[config.mk]
export PLATFORM = asap7
export DESIGN_NAME = gate_tester
export DESIGN_NICKNAME = d
export VERILOG_FILES = /design/src/rtl/gate_tester_pkg.sv /design/src/rtl/gate_ref_model.sv /design/src/rtl/gate_tester.sv
export SDC_FILE = /design/constraint.sdc
export NUM_CORES = 1
export LEC_CHECK = 0
export BUFFER_PORTS_ARGS = -buffer_cell BUFx2_ASAP7_75t_R
export CORE_MARGIN = 1.2
export CORE_UTILIZATION = 36
export CORNER = TC
export DETAILED_ROUTE_END_ITERATION = 12
export PLACE_DENSITY = 0.64
export SYNTH_ARGS = -nofsm -noshare
export SYNTH_HDL_FRONTEND = slang
export SYNTH_SLANG_ARGS = --single-unit
[constraint.sdc]
# times in ps, capacitances in fF
create_clock -name clk -period 255 [get_ports clk]
set_input_delay 38.25 -clock clk [delete_from_list [all_inputs] [get_ports clk]]
set_output_delay 38.25 -clock clk [all_outputs]
set_load 2 [all_outputs]
[src/rtl/gate_tester_pkg.sv]
// Shared types and constants for the gate_tester exhaustive 2-input gate checker.
package gate_tester_pkg;

   localparam int unsigned NUM_VECTORS = 4;
   localparam int unsigned ERR_CNT_W   = 3;
   localparam int unsigned IDX_W       = 2;

   localparam logic [ERR_CNT_W-1:0] ERR_MAX  = ERR_CNT_W'(NUM_VECTORS);
   localparam logic [IDX_W-1:0]     LAST_IDX = IDX_W'(NUM_VECTORS - 1);

   typedef enum logic [2:0] {
      StIdle,
      StDrive,
      StSettle,
      StCheck,
      StDone
   } state_e;

endpackage

[src/rtl/gate_ref_model.sv]
// Golden AND/OR/NOT responses for the stimulus currently driven to the gate unit.
module gate_ref_model (
   input  logic a,
   input  logic b,
   output logic e1,
   output logic e2,
   output logic e3
);

   assign e1 = a & b;
   assign e2 = a | b;
   assign e3 = ~a;

endmodule

[src/rtl/gate_tester.sv]
// Walks {a,b} through 00..11, waits SETTLE_CYCLES, and scores the gate's AND/OR/NOT outputs.
// Optional per-vector failure map enabled by defining GATE_TESTER_FAILVEC_EN.
module gate_tester
   import gate_tester_pkg::*;
#(
   parameter int unsigned SETTLE_CYCLES = 2
) (
   input  logic                   clk,
   input  logic                   rst_n,
   input  logic                   start,
   output logic                   a,
   output logic                   b,
   input  logic                   y1,
   input  logic                   y2,
   input  logic                   y3,
   output logic                   busy,
   output logic                   done,
   output logic                   pass,
`ifdef GATE_TESTER_FAILVEC_EN
   output logic [NUM_VECTORS-1:0] fail_vec,
`endif
   output logic [ERR_CNT_W-1:0]   err_cnt
);

   state_e           state_q;
   logic [IDX_W-1:0] idx_q;
   logic [3:0]       cnt_q;
   logic             e1, e2, e3;
   logic             mismatch;

   gate_ref_model u_ref (
      .a  (a),
      .b  (b),
      .e1 (e1),
      .e2 (e2),
      .e3 (e3)
   );

   // Default-to-fail so an X/Z response cannot slip through as a match.
   always_comb begin
      mismatch = 1'b1;
      if ({y3, y2, y1} == {e3, e2, e1}) mismatch = 1'b0;
   end

   always_ff @(posedge clk or negedge rst_n) begin
      if (!rst_n) begin
         state_q  <= StIdle;
         idx_q    <= '0;
         cnt_q    <= '0;
         a        <= 1'b0;
         b        <= 1'b0;
         busy     <= 1'b0;
         done     <= 1'b0;
         pass     <= 1'b0;
         err_cnt  <= '0;
`ifdef GATE_TESTER_FAILVEC_EN
         fail_vec <= '0;
`endif
      end else begin
         unique case (state_q)
            StIdle, StDone: begin
               if (start) begin
                  state_q  <= StDrive;
                  idx_q    <= '0;
                  err_cnt  <= '0;
`ifdef GATE_TESTER_FAILVEC_EN
                  fail_vec <= '0;
`endif
                  busy     <= 1'b1;
                  done     <= 1'b0;
                  pass     <= 1'b0;
               end
            end
            StDrive: begin
               a <= idx_q[1];
               b <= idx_q[0];
               if (SETTLE_CYCLES == 0) begin
                  state_q <= StCheck;
               end else begin
                  cnt_q   <= 4'(SETTLE_CYCLES);
                  state_q <= StSettle;
               end
            end
            StSettle: begin
               cnt_q <= cnt_q - 4'd1;
               if (cnt_q == 4'd1) state_q <= StCheck;
            end
            StCheck: begin
               if (mismatch) begin
                  if (err_cnt < ERR_MAX) err_cnt <= err_cnt + 3'd1;
`ifdef GATE_TESTER_FAILVEC_EN
                  fail_vec[idx_q] <= 1'b1;
`endif
               end
               if (idx_q == LAST_IDX) begin
                  state_q <= StDone;
                  busy    <= 1'b0;
                  done    <= 1'b1;
                  // Final vector's result lands this edge, so fold it in directly.
                  pass    <= (err_cnt == '0) && !mismatch;
               end else begin
                  idx_q   <= idx_q + 2'd1;
                  state_q <= StDrive;
               end
            end
            default: state_q <= StIdle;
         endcase
      end
   end

endmodule

## Yosys cells after proc, flatten, opt, wreduce, memory -nomap -nowiden

Cells that the tools add are included.

- Bits in registers: 17
- Bits of input ports: 6
- Output and inout port bits: 8
- Word-level logic and storage cells: 59

- $add $sub $neg: 3
- Magnitude comparators: 1
- Equality and inequality tests: 13
- Muxes and demuxes: 20
- Bitwise gates (word level): 3
- Reductions and logical operators: 10

Operators by type and width:

| cell | count |
|---|---|
| $mux 3 | 6 |
| $ne 2x2->1 const B | 6 |
| $pmux 3 s4 | 1 |
| $pmux 4 s2 | 1 |
| $eq 3x2->1 const B | 2 |
| $logic_not 3->1 | 2 |
| $pmux 1 s2 | 3 |
| $pmux 3 s2 | 1 |
| $reduce_and 3->1 | 2 |
| $mux 1 | 5 |
| $eq 4x1->1 const B | 1 |
| $mux 2 | 2 |
| $pmux 2 s2 | 1 |
| $reduce_and 4->1 | 1 |
| $reduce_bool 2->1 | 2 |
| $sub 4x1->4 const B | 1 |
| $add 3x1->3 const B | 1 |
| $eq 3x1->1 const B | 1 |
| $eq 3x3->1 | 1 |
| $eq 3x3->1 const B | 1 |
| $lt 3x3->1 const B | 1 |
| $add 2x1->2 const B | 1 |
| $eq 2x2->1 const B | 1 |
| $reduce_and 2->1 | 1 |
| other kinds (5) | 5 |

## Longest topological paths before layout

Gate-level depths: netlist (run 1).

- Depth in word-level cells: 5
- Mapped depth: 6

## Modules after synthesis

From an unflattened synthesis (run 1), not the netlist that was laid out.

- Cells, all modules: 92
- Area, all modules: 13.107 sq um

Modules (own cells, without submodules):

| module | instances | cells an instance | area an instance (sq um) |
|---|---|---|---|
| gate_tester | 1 | 89 | 12.801 |
| gate_ref_model | 1 | 3 | 0.306 |

## Least setup slack after synthesis (run 1)

No wires, ideal clock.

- Path kind: register to register
- Start: register state_q[1]
- End: register cnt_q[3]
- Arrival time: 216.9 ps
- Required time: 246.3 ps
- Setup slack: 29.5 ps
- Cell stages (with the launch flop): 6
- Period minus slack after synthesis: 225.5 ps
- Path through: DFFASRHQNx1 INVx1 AND4x2 AND3x4 NOR3x1 AO21x1

- Longest elaborated chain between the ends: 2
- Elaborated cells between the ends (all ways): 4
- Those cells by class: eq/ne: 2; mux: 1; reduce/logical: 1

RTL lines:

| item | line | RTL |
|---|---|---|
| start, declared | gate_tester.sv:25 | `state_e state_q;` |
| start signal, assigned | gate_tester.sv:47 | `state_q <= StIdle;` |
| start signal, assigned | gate_tester.sv:63 | `state_q <= StDrive;` |
| start signal, assigned | gate_tester.sv:78 | `state_q <= StCheck;` |
| $eq 3x2->1 or $eq 3x1->1 (tied branches) | gate_tester.sv:60 | `unique case (state_q)` |
| $pmux 4 s2 or $reduce_bool 2->1 (tied branches) | - |  |
| end signal, assigned | gate_tester.sv:80 | `cnt_q <= 4'(SETTLE_CYCLES);` |
| end signal, assigned | gate_tester.sv:85 | `cnt_q <= cnt_q - 4'd1;` |
| end, declared | gate_tester.sv:27 | `logic [3:0] cnt_q;` |

Parallel ways exist; a longest one is shown, timed or not.
A chain may end at the register's enable or synchronous reset.

## Worst setup path after layout (run 1)

- Start: register state_q[1]
- End: register err_cnt[1]

- Longest elaborated chain between the ends: 4
- Elaborated cells between the ends (all ways): 10
- Those cells by class: eq/ne: 5; mux: 1; reduce/logical: 4

RTL lines:

| item | line | RTL |
|---|---|---|
| $eq 3x3->1 or $logic_not 3->1 (tied branches) | gate_tester.sv:60 |  |
| $reduce_or 2->1 | gate_tester.sv:60 |  |
| $ne 2x2->1 (no line) or $reduce_bool 2->1 (tied branches) | - |  |
| $reduce_and 4->1 (no line) | - |  |
| end signal, assigned | gate_tester.sv:90 | `if (err_cnt < ERR_MAX) err_cnt <= err_cnt + 3'd1;` |
| end, declared | gate_tester.sv:22 | `output logic [ERR_CNT_W-1:0] err_cnt` |

Parallel ways exist; a longest one is shown, timed or not.

==> results of run 1 <==
## sequential cells by signal, summed over array words and instances (netlist names)
register / flops
a: 1
b: 1
busy: 1
cnt_q: 4
done: 1
err_cnt: 3
idx_q: 2
pass: 1
state_q: 3
## cell usage in the layout, fill, tap and decap left out, drive strengths merged, types with 5 or more instances in the layout
master,count
OAI21,5
TIEHI,17
INV,17
OR3,7
BUF,23
AND4,6
AND3,6
AO21,7
OA21,6
DFFASRHQN,17
## metrics by stage
stage | utilization | instances | total power [W] | setup WS [ps] | hold WS (ps)
floorplan | - | 114 | 0.000328 | 29.5 | 17.1
global placement | 0.467 | 172 | 0.000369 | 28.0 | 50.5
global route | 0.476 | 177 | 0.000430 | 19.2 | 10.8
CTS | 0.476 | 177 | 0.000412 | 26.6 | 11.1
detailed placement | 0.467 | 172 | 0.000372 | 25.3 | 50.6
finish | 0.476 | 177 | 0.000411 | 25.4 | 10.9
## final timing paths
path | startpoint | end | cells past startpoint
worst min register to register | done | done | 1
worst min-delay path | rst_n | busy | 2
worst max-delay path | state_q[1] | err_cnt[1] | 5
max in group asynchronous | rst_n | idx_q[0] | 2
worst max register to register | state_q[1] | err_cnt[1] | 5
min in group clk | start | state_q[2] | 3
## kinds of logic (layout without fill, tap and decap cells)
kind of cell | after synthesis | count (layout) | synth area share
XOR/XNOR | 1 | 1 | 0.0114
AO/OA/AOI/OAI | 25 | 25 | 0.203
AND/OR/NAND/NOR | 33 | 33 | 0.240
buffers and inverters | 21 | 40 | 0.0839
flip-flops | 17 | 17 | 0.458
other | 1 | 17 | 0.00311
## final cells by class
| type | instances | area share |
|---|---|---|
| clock buffer | 4 | 0.0167 |
| inverter | 17 | 0.0460 |
| multi-input combinational | 59 | 0.367 |
| sequential | 17 | 0.370 |
| tap | 44 | 0.0736 |
| tie | 17 | 0.0427 |
| timing repair buffer | 19 | 0.0837 |
## synth_stat cells (all sizes together)
library cell / instances
AND2: 2
AND3: 6
AND4: 6
AND5: 1
AO21: 7
AO22: 1
AOI21: 1
AOI211: 1
AOI22: 1
BUF: 4
DFFASRHQN: 17
INV: 17
NAND2: 3
NOR2: 1
NOR3: 2
OA21: 6
OA211: 1
OA31: 1
OAI21: 5
OAI22: 1
OR2: 3
OR3: 7
OR4: 1
OR5: 1
TIEHI: 1
XOR2: 1
## per-layer routing
layer | global-route usage | share of wire | vias to the layer above
M7 | 0 | 0 | -
M6 | 0 | 0 | 0
M5 | 0.0259 | 0.066 | 0
M4 | 0.0119 | 0.046 | 15
M3 | 0.0893 | 0.50 | 42
M2 | 0.0919 | 0.38 | 545
M1 | - | - | 390
## power groups by stage
stage / combinational, W / sequential, W / clock (W)
after floorplan: 0.000173 / 0.000155 / 0
after global placement: 0.000209 / 0.000160 / 0
after detailed placement: 0.000212 / 0.000161 / 0
after CTS: 0.000213 / 0.000158 / 0.0000412
after global routing: 0.000224 / 0.000162 / 0.0000441
final: 0.000212 / 0.000158 / 0.0000403
## what timing repair did
action	4_1_cts	5_1_grt
hold buffers	1	0
resized for setup	0	0
setup buffers	0	0
hold endpoints to repair	17	0
setup endpoints to repair	0	0
==> out/qor.yml, run 1 <==
global_routing:
  grt_use_total: 0.0448
  grt-ovfl-total: 0
  grt_max_degree: 18
  grt_pass1_vias: 1006
  grt_pass1_wl_microns: 440
timing:
  hold_violations: 0
  finalCritPeriodShare: 0.901
  timing.fmax_mhz: 4350
  tns_ps: 0
  setup_violations: 0
  finalMaxSlewViolations: 0
  slew_headroom: 0.769
  rsz0062_at_grt: "no"
  tightest_slew_ps: 73.9
  fin_skew_ps: 3.84
  min_period_ps: 230
final_layout:
  nFillCells: 193
  final-seq-area_sq_um: 6.44
  multi_input_area_sq_um: 6.40
  drive_gt1_frac: 0.346
  nets: 140
  area_delta_synth_final_pct: 23.8
  n_antenna_cell: 0
  design_area_sq_um: 17.4
synthesis:
  ys_ff_latch: 17
  synth_top_area_cell: "DFFASRHQNx1"
  syn_area_per_cell_sq_um: 0.144
  synthCells: 98
  synth_top_area_frac: 0.458
  ys.warnings.count: 1
  yosysUniqueCellTypes: 33
  ys_seq_area_frac: 0.458
  ys_top_cells_by_area: "DFFASRHQNx1 (46%), AO21x1 (4.4%), INVx1 (4.4%)"
  syn-cell-area_sq_um: 14.1
status:
  status: "finished clean"
pwr:
  combPwrFrac: 0.517
  internal_power_w: 0.000245
  leakage_nw: 11.7
  p_sw_w: 0.000166
  clkPwrFrac: 0.098
  power_frac_seq: 0.385
  p_sw_frac: 0.403
  p_per_area_nw_per_um2: 23600
  peakVddDrop_uv: 4780
drt:
  drt-m2-wl_microns: 92
  wl_m3_microns: 121
  dr.pass1.iters: 2
  ant_nets: 0
  wl_m4_microns: 11
  vias_per_cell: 5.60
  wirelength_microns: 241
  dr_total_vias: 992
  wl_per_cell_microns: 1.36
  drt-initial-drc-count: 14
  drc: 0
setup_path:
  r2r_slack_ps: 25
  end_kind: "flop"
  path_max_fanout: 6
  start_kind: "flop"
  cp_num_buf_inv: 1
  crit_type: "reg2reg"
  worstPathRequired_ps: 295
  crit_family: "simple AND/OR/NAND/NOR gates"
  crit_arrival_ps: 270
  path_cells: "INVx1 -> AND3x1 -> OR2x2 -> NOR2x1 -> OR3x1"
  worst_path_largest_cell_delay_ps: 77
  crit_path_top_delay_cell: "DFFASRHQNx1"
clock_network:
  clock-sinks: 17
  cts_buffer_depth: 2
  cts_tree: "built"
  path_clk_slew_ps: 30
  cts_buffers: 3
  clkLatencyLatePin_ps: 45
  ctsHtreeMaxLevel: 1
  cts_root_buffer: "BUFx2"
place:
  dpl_cell_area_sq_um: 17.1
  port_buffers: 13
  dp_hpwl_microns: 193
  gp_congestion: 0.480
hold_path:
  hold_class: "in2async"
floorplanning:
  die_area_sq_um: 74.8
  io_pins: 14
  initial_core_util: 0.385
  die_x_microns: 8.65
  die-height_microns: 8.65
  num_rows: 22
  core_area_sq_um: 36.6
job:
  drv_cap: 0
Note: power is estimated with default switching activity, not from simulation.
==> inputs of run 2 (changes only) <==
Settings changed: CORE_MARGIN 1.2 to 3.
==> run 2 against run 1 <==
Die area increased by 100%. Largest power group unchanged. Clock skew is 0.16 ps higher. Total power shrank 1.2%. Cell area is 0.50% lower. Cell count is 0.56% lower. Core utilization is 0.65 points lower. Setup slack worse by 0.78 ps.
==> out/qor.yml, run 2 (synthesized netlist as in run 1, its figures left out) <==
final_layout:
  drive_gt1_frac: 0.341  # was 0.346
  final_cells: 176  # was 177
  layout_common_cells: "BUFx2 (18), DFFASRHQNx1 (17), TIEHIx1 (17), INVx1 (14), AO21x1 (7)"  # unchanged
  nets: 139  # was 140
  final_common_cell: "BUFx2"  # unchanged
  n_antenna_cell: 0  # unchanged
  area_delta_synth_final_pct: 23.2  # was 23.8%
  biggestRegsByFlops: "cnt_q (4), err_cnt (3), state_q (3)"  # unchanged
  largest_reg_flops: 4  # unchanged
  regMostFlops: "cnt_q"  # unchanged
drt:
  dr.pass1.iters: 2  # unchanged
  vias_per_cell: 5.53  # was 5.60
  wl_per_cell_microns: 1.43  # was 1.36 microns
  dr_total_vias: 973  # was 992
  ant_nets: 0  # unchanged
  drt-initial-drc-count: 10  # was 14
  wirelength_microns: 252  # was 241 microns
  drc: 0  # unchanged
pwr:
  peakVddDrop_uv: 4580  # was 4780 uV
  leakage_nw: 11.6  # was 11.7 nW
  p_per_area_nw_per_um2: 23400  # was 23600 nW/um^2
global_routing:
  grt_pass1_wl_microns: 418  # was 440 microns
  grt-ovfl-total: 0  # unchanged
  grt_pass1_vias: 884  # was 1006
  grt_max_degree: 18  # unchanged
  grt_use_total: 0.0218  # was 0.0448
floorplanning:
  num_rows: 22  # unchanged
  die_x_microns: 12.3  # was 8.65 microns
  die_area_sq_um: 150  # was 74.8 sq um
  core_area_sq_um: 36.9  # was 36.6 sq um
  initial_core_util: 0.381  # was 0.385
  die-height_microns: 12.3  # was 8.65 microns
  io_pins: 14  # unchanged
timing:
  setup_violations: 0  # unchanged
  hold_violations: 0  # unchanged
  slew_headroom: 0.762  # was 0.769
  timing.fmax_mhz: 4340  # was 4350 MHz
  rsz0062_at_grt: "no"  # unchanged
  finalCritPeriodShare: 0.904  # was 0.901
  tightest_slew_ps: 76.3  # was 73.9 ps
  fin_skew_ps: 4.00  # was 3.84 ps
  finalMaxSlewViolations: 0  # unchanged
  tns_ps: 0  # unchanged
  min_period_ps: 230  # about the same
clock_network:
  clock-sinks: 17  # unchanged
  cts_root_buffer: "BUFx2"  # unchanged
  ctsResizeCount: 0  # unchanged
  clkLatencyLatePin_ps: 44  # was 45 ps
  cts_tree: "built"  # unchanged
  cts_buffer_depth: 2  # unchanged
  ctsHtreeMaxLevel: 1  # unchanged
  cts_setup_buffers: 0  # unchanged
  path_clk_slew_ps: 29  # was 30 ps
  cts_buffers: 3  # unchanged
  hold_buffers: 1  # unchanged
setup_path:
  path_cells: "INVx1 -> AND3x1 -> OR2x2 -> NOR2x1 -> OR3x1"  # unchanged
  end_kind: "flop"  # unchanged
  worst_path_largest_cell_delay_ps: 77  # about the same
  worstPathRequired_ps: 296  # was 295 ps
  crit_arrival_ps: 271  # was 270 ps
  start_kind: "flop"  # unchanged
  crit_type: "reg2reg"  # unchanged
  crit_path_top_delay_cell: "DFFASRHQNx1"  # unchanged
  path_max_fanout: 6  # unchanged
place:
  port_buffers: 13  # unchanged
  dp.cells: 171  # was 172
  gp_congestion: 0.488  # was 0.480
  dp_hpwl_microns: 206  # was 193 microns
hold_path:
  hold_class: "in2async"  # unchanged
job:
  drv_cap: 0  # unchanged
status:
  status: "finished clean"  # unchanged
-- run 2: critical path, delay by kind of cell (launching register included) --
kind	cells	cell delay, ps
buffers and inverters	1	36
AND/OR/NAND/NOR	4	114
flip-flops	1	77
-- run 2: power breakdown --
group | switching [W] | internal (W)
Combinational | 0.000101 | 0.000107
Clock | 0.0000237 | 0.0000160
Sequential | 0.0000389 | 0.000119
-- run 2: area by class of cell --
| cell class | count | area (sq um) |
|---|---|---|
| Sequential cell | 17 | 6.44 |
| Tie cell | 17 | 0.744 |
| Fill cell | 193 | 19.6 |
| Multi-Input combinational cell | 59 | 6.40 |
| Tap cell | 44 | 1.28 |
| Timing Repair Buffer | 18 | 1.37 |
| Inverter | 17 | 0.802 |
| Clock buffer | 4 | 0.292 |
-- run 2: stage by stage --
stage                     instance area, sq um  power [W]  hold slack [ps]   util  setup WS, ps
after floorplan                           14.8   0.000328             17.1      -          29.5
after global placement                    17.0   0.000369             50.9  0.460          28.3
after detailed placement                  17.0   0.000370             50.8  0.460          27.6
after CTS                                 17.3   0.000410             11.4  0.470          24.8
after global routing                      17.3   0.000424             11.5  0.470          19.4
final                                     17.3   0.000406             10.6  0.470          24.6
-- run 2: final timing paths --
| path | slack (ps) | startpoint | depth (start not counted) | endpoint |
|---|---|---|---|---|
| min reg2reg | 56 | done | 1 | done |
| max reg2reg | 25 | state_q[0] | 5 | err_cnt[1] |
| max | 25 | state_q[0] | 5 | err_cnt[1] |
| min | 11 | rst_n | 2 | busy |
| max in group asynchronous | 219 | rst_n | 2 | a |
| min in group clk | 14 | start | 3 | state_q[2] |
-- run 2: metal layers --
metal | up-vias | routed length, microns | GRT usage
M7 | - | 0 | 0
M6 | 0 | 0 | 0
M5 | 0 | 17 | 0.0111
M4 | 14 | 17 | 0.0106
M3 | 44 | 121 | 0.0411
M2 | 527 | 95 | 0.0437
M1 | 388 | - | -
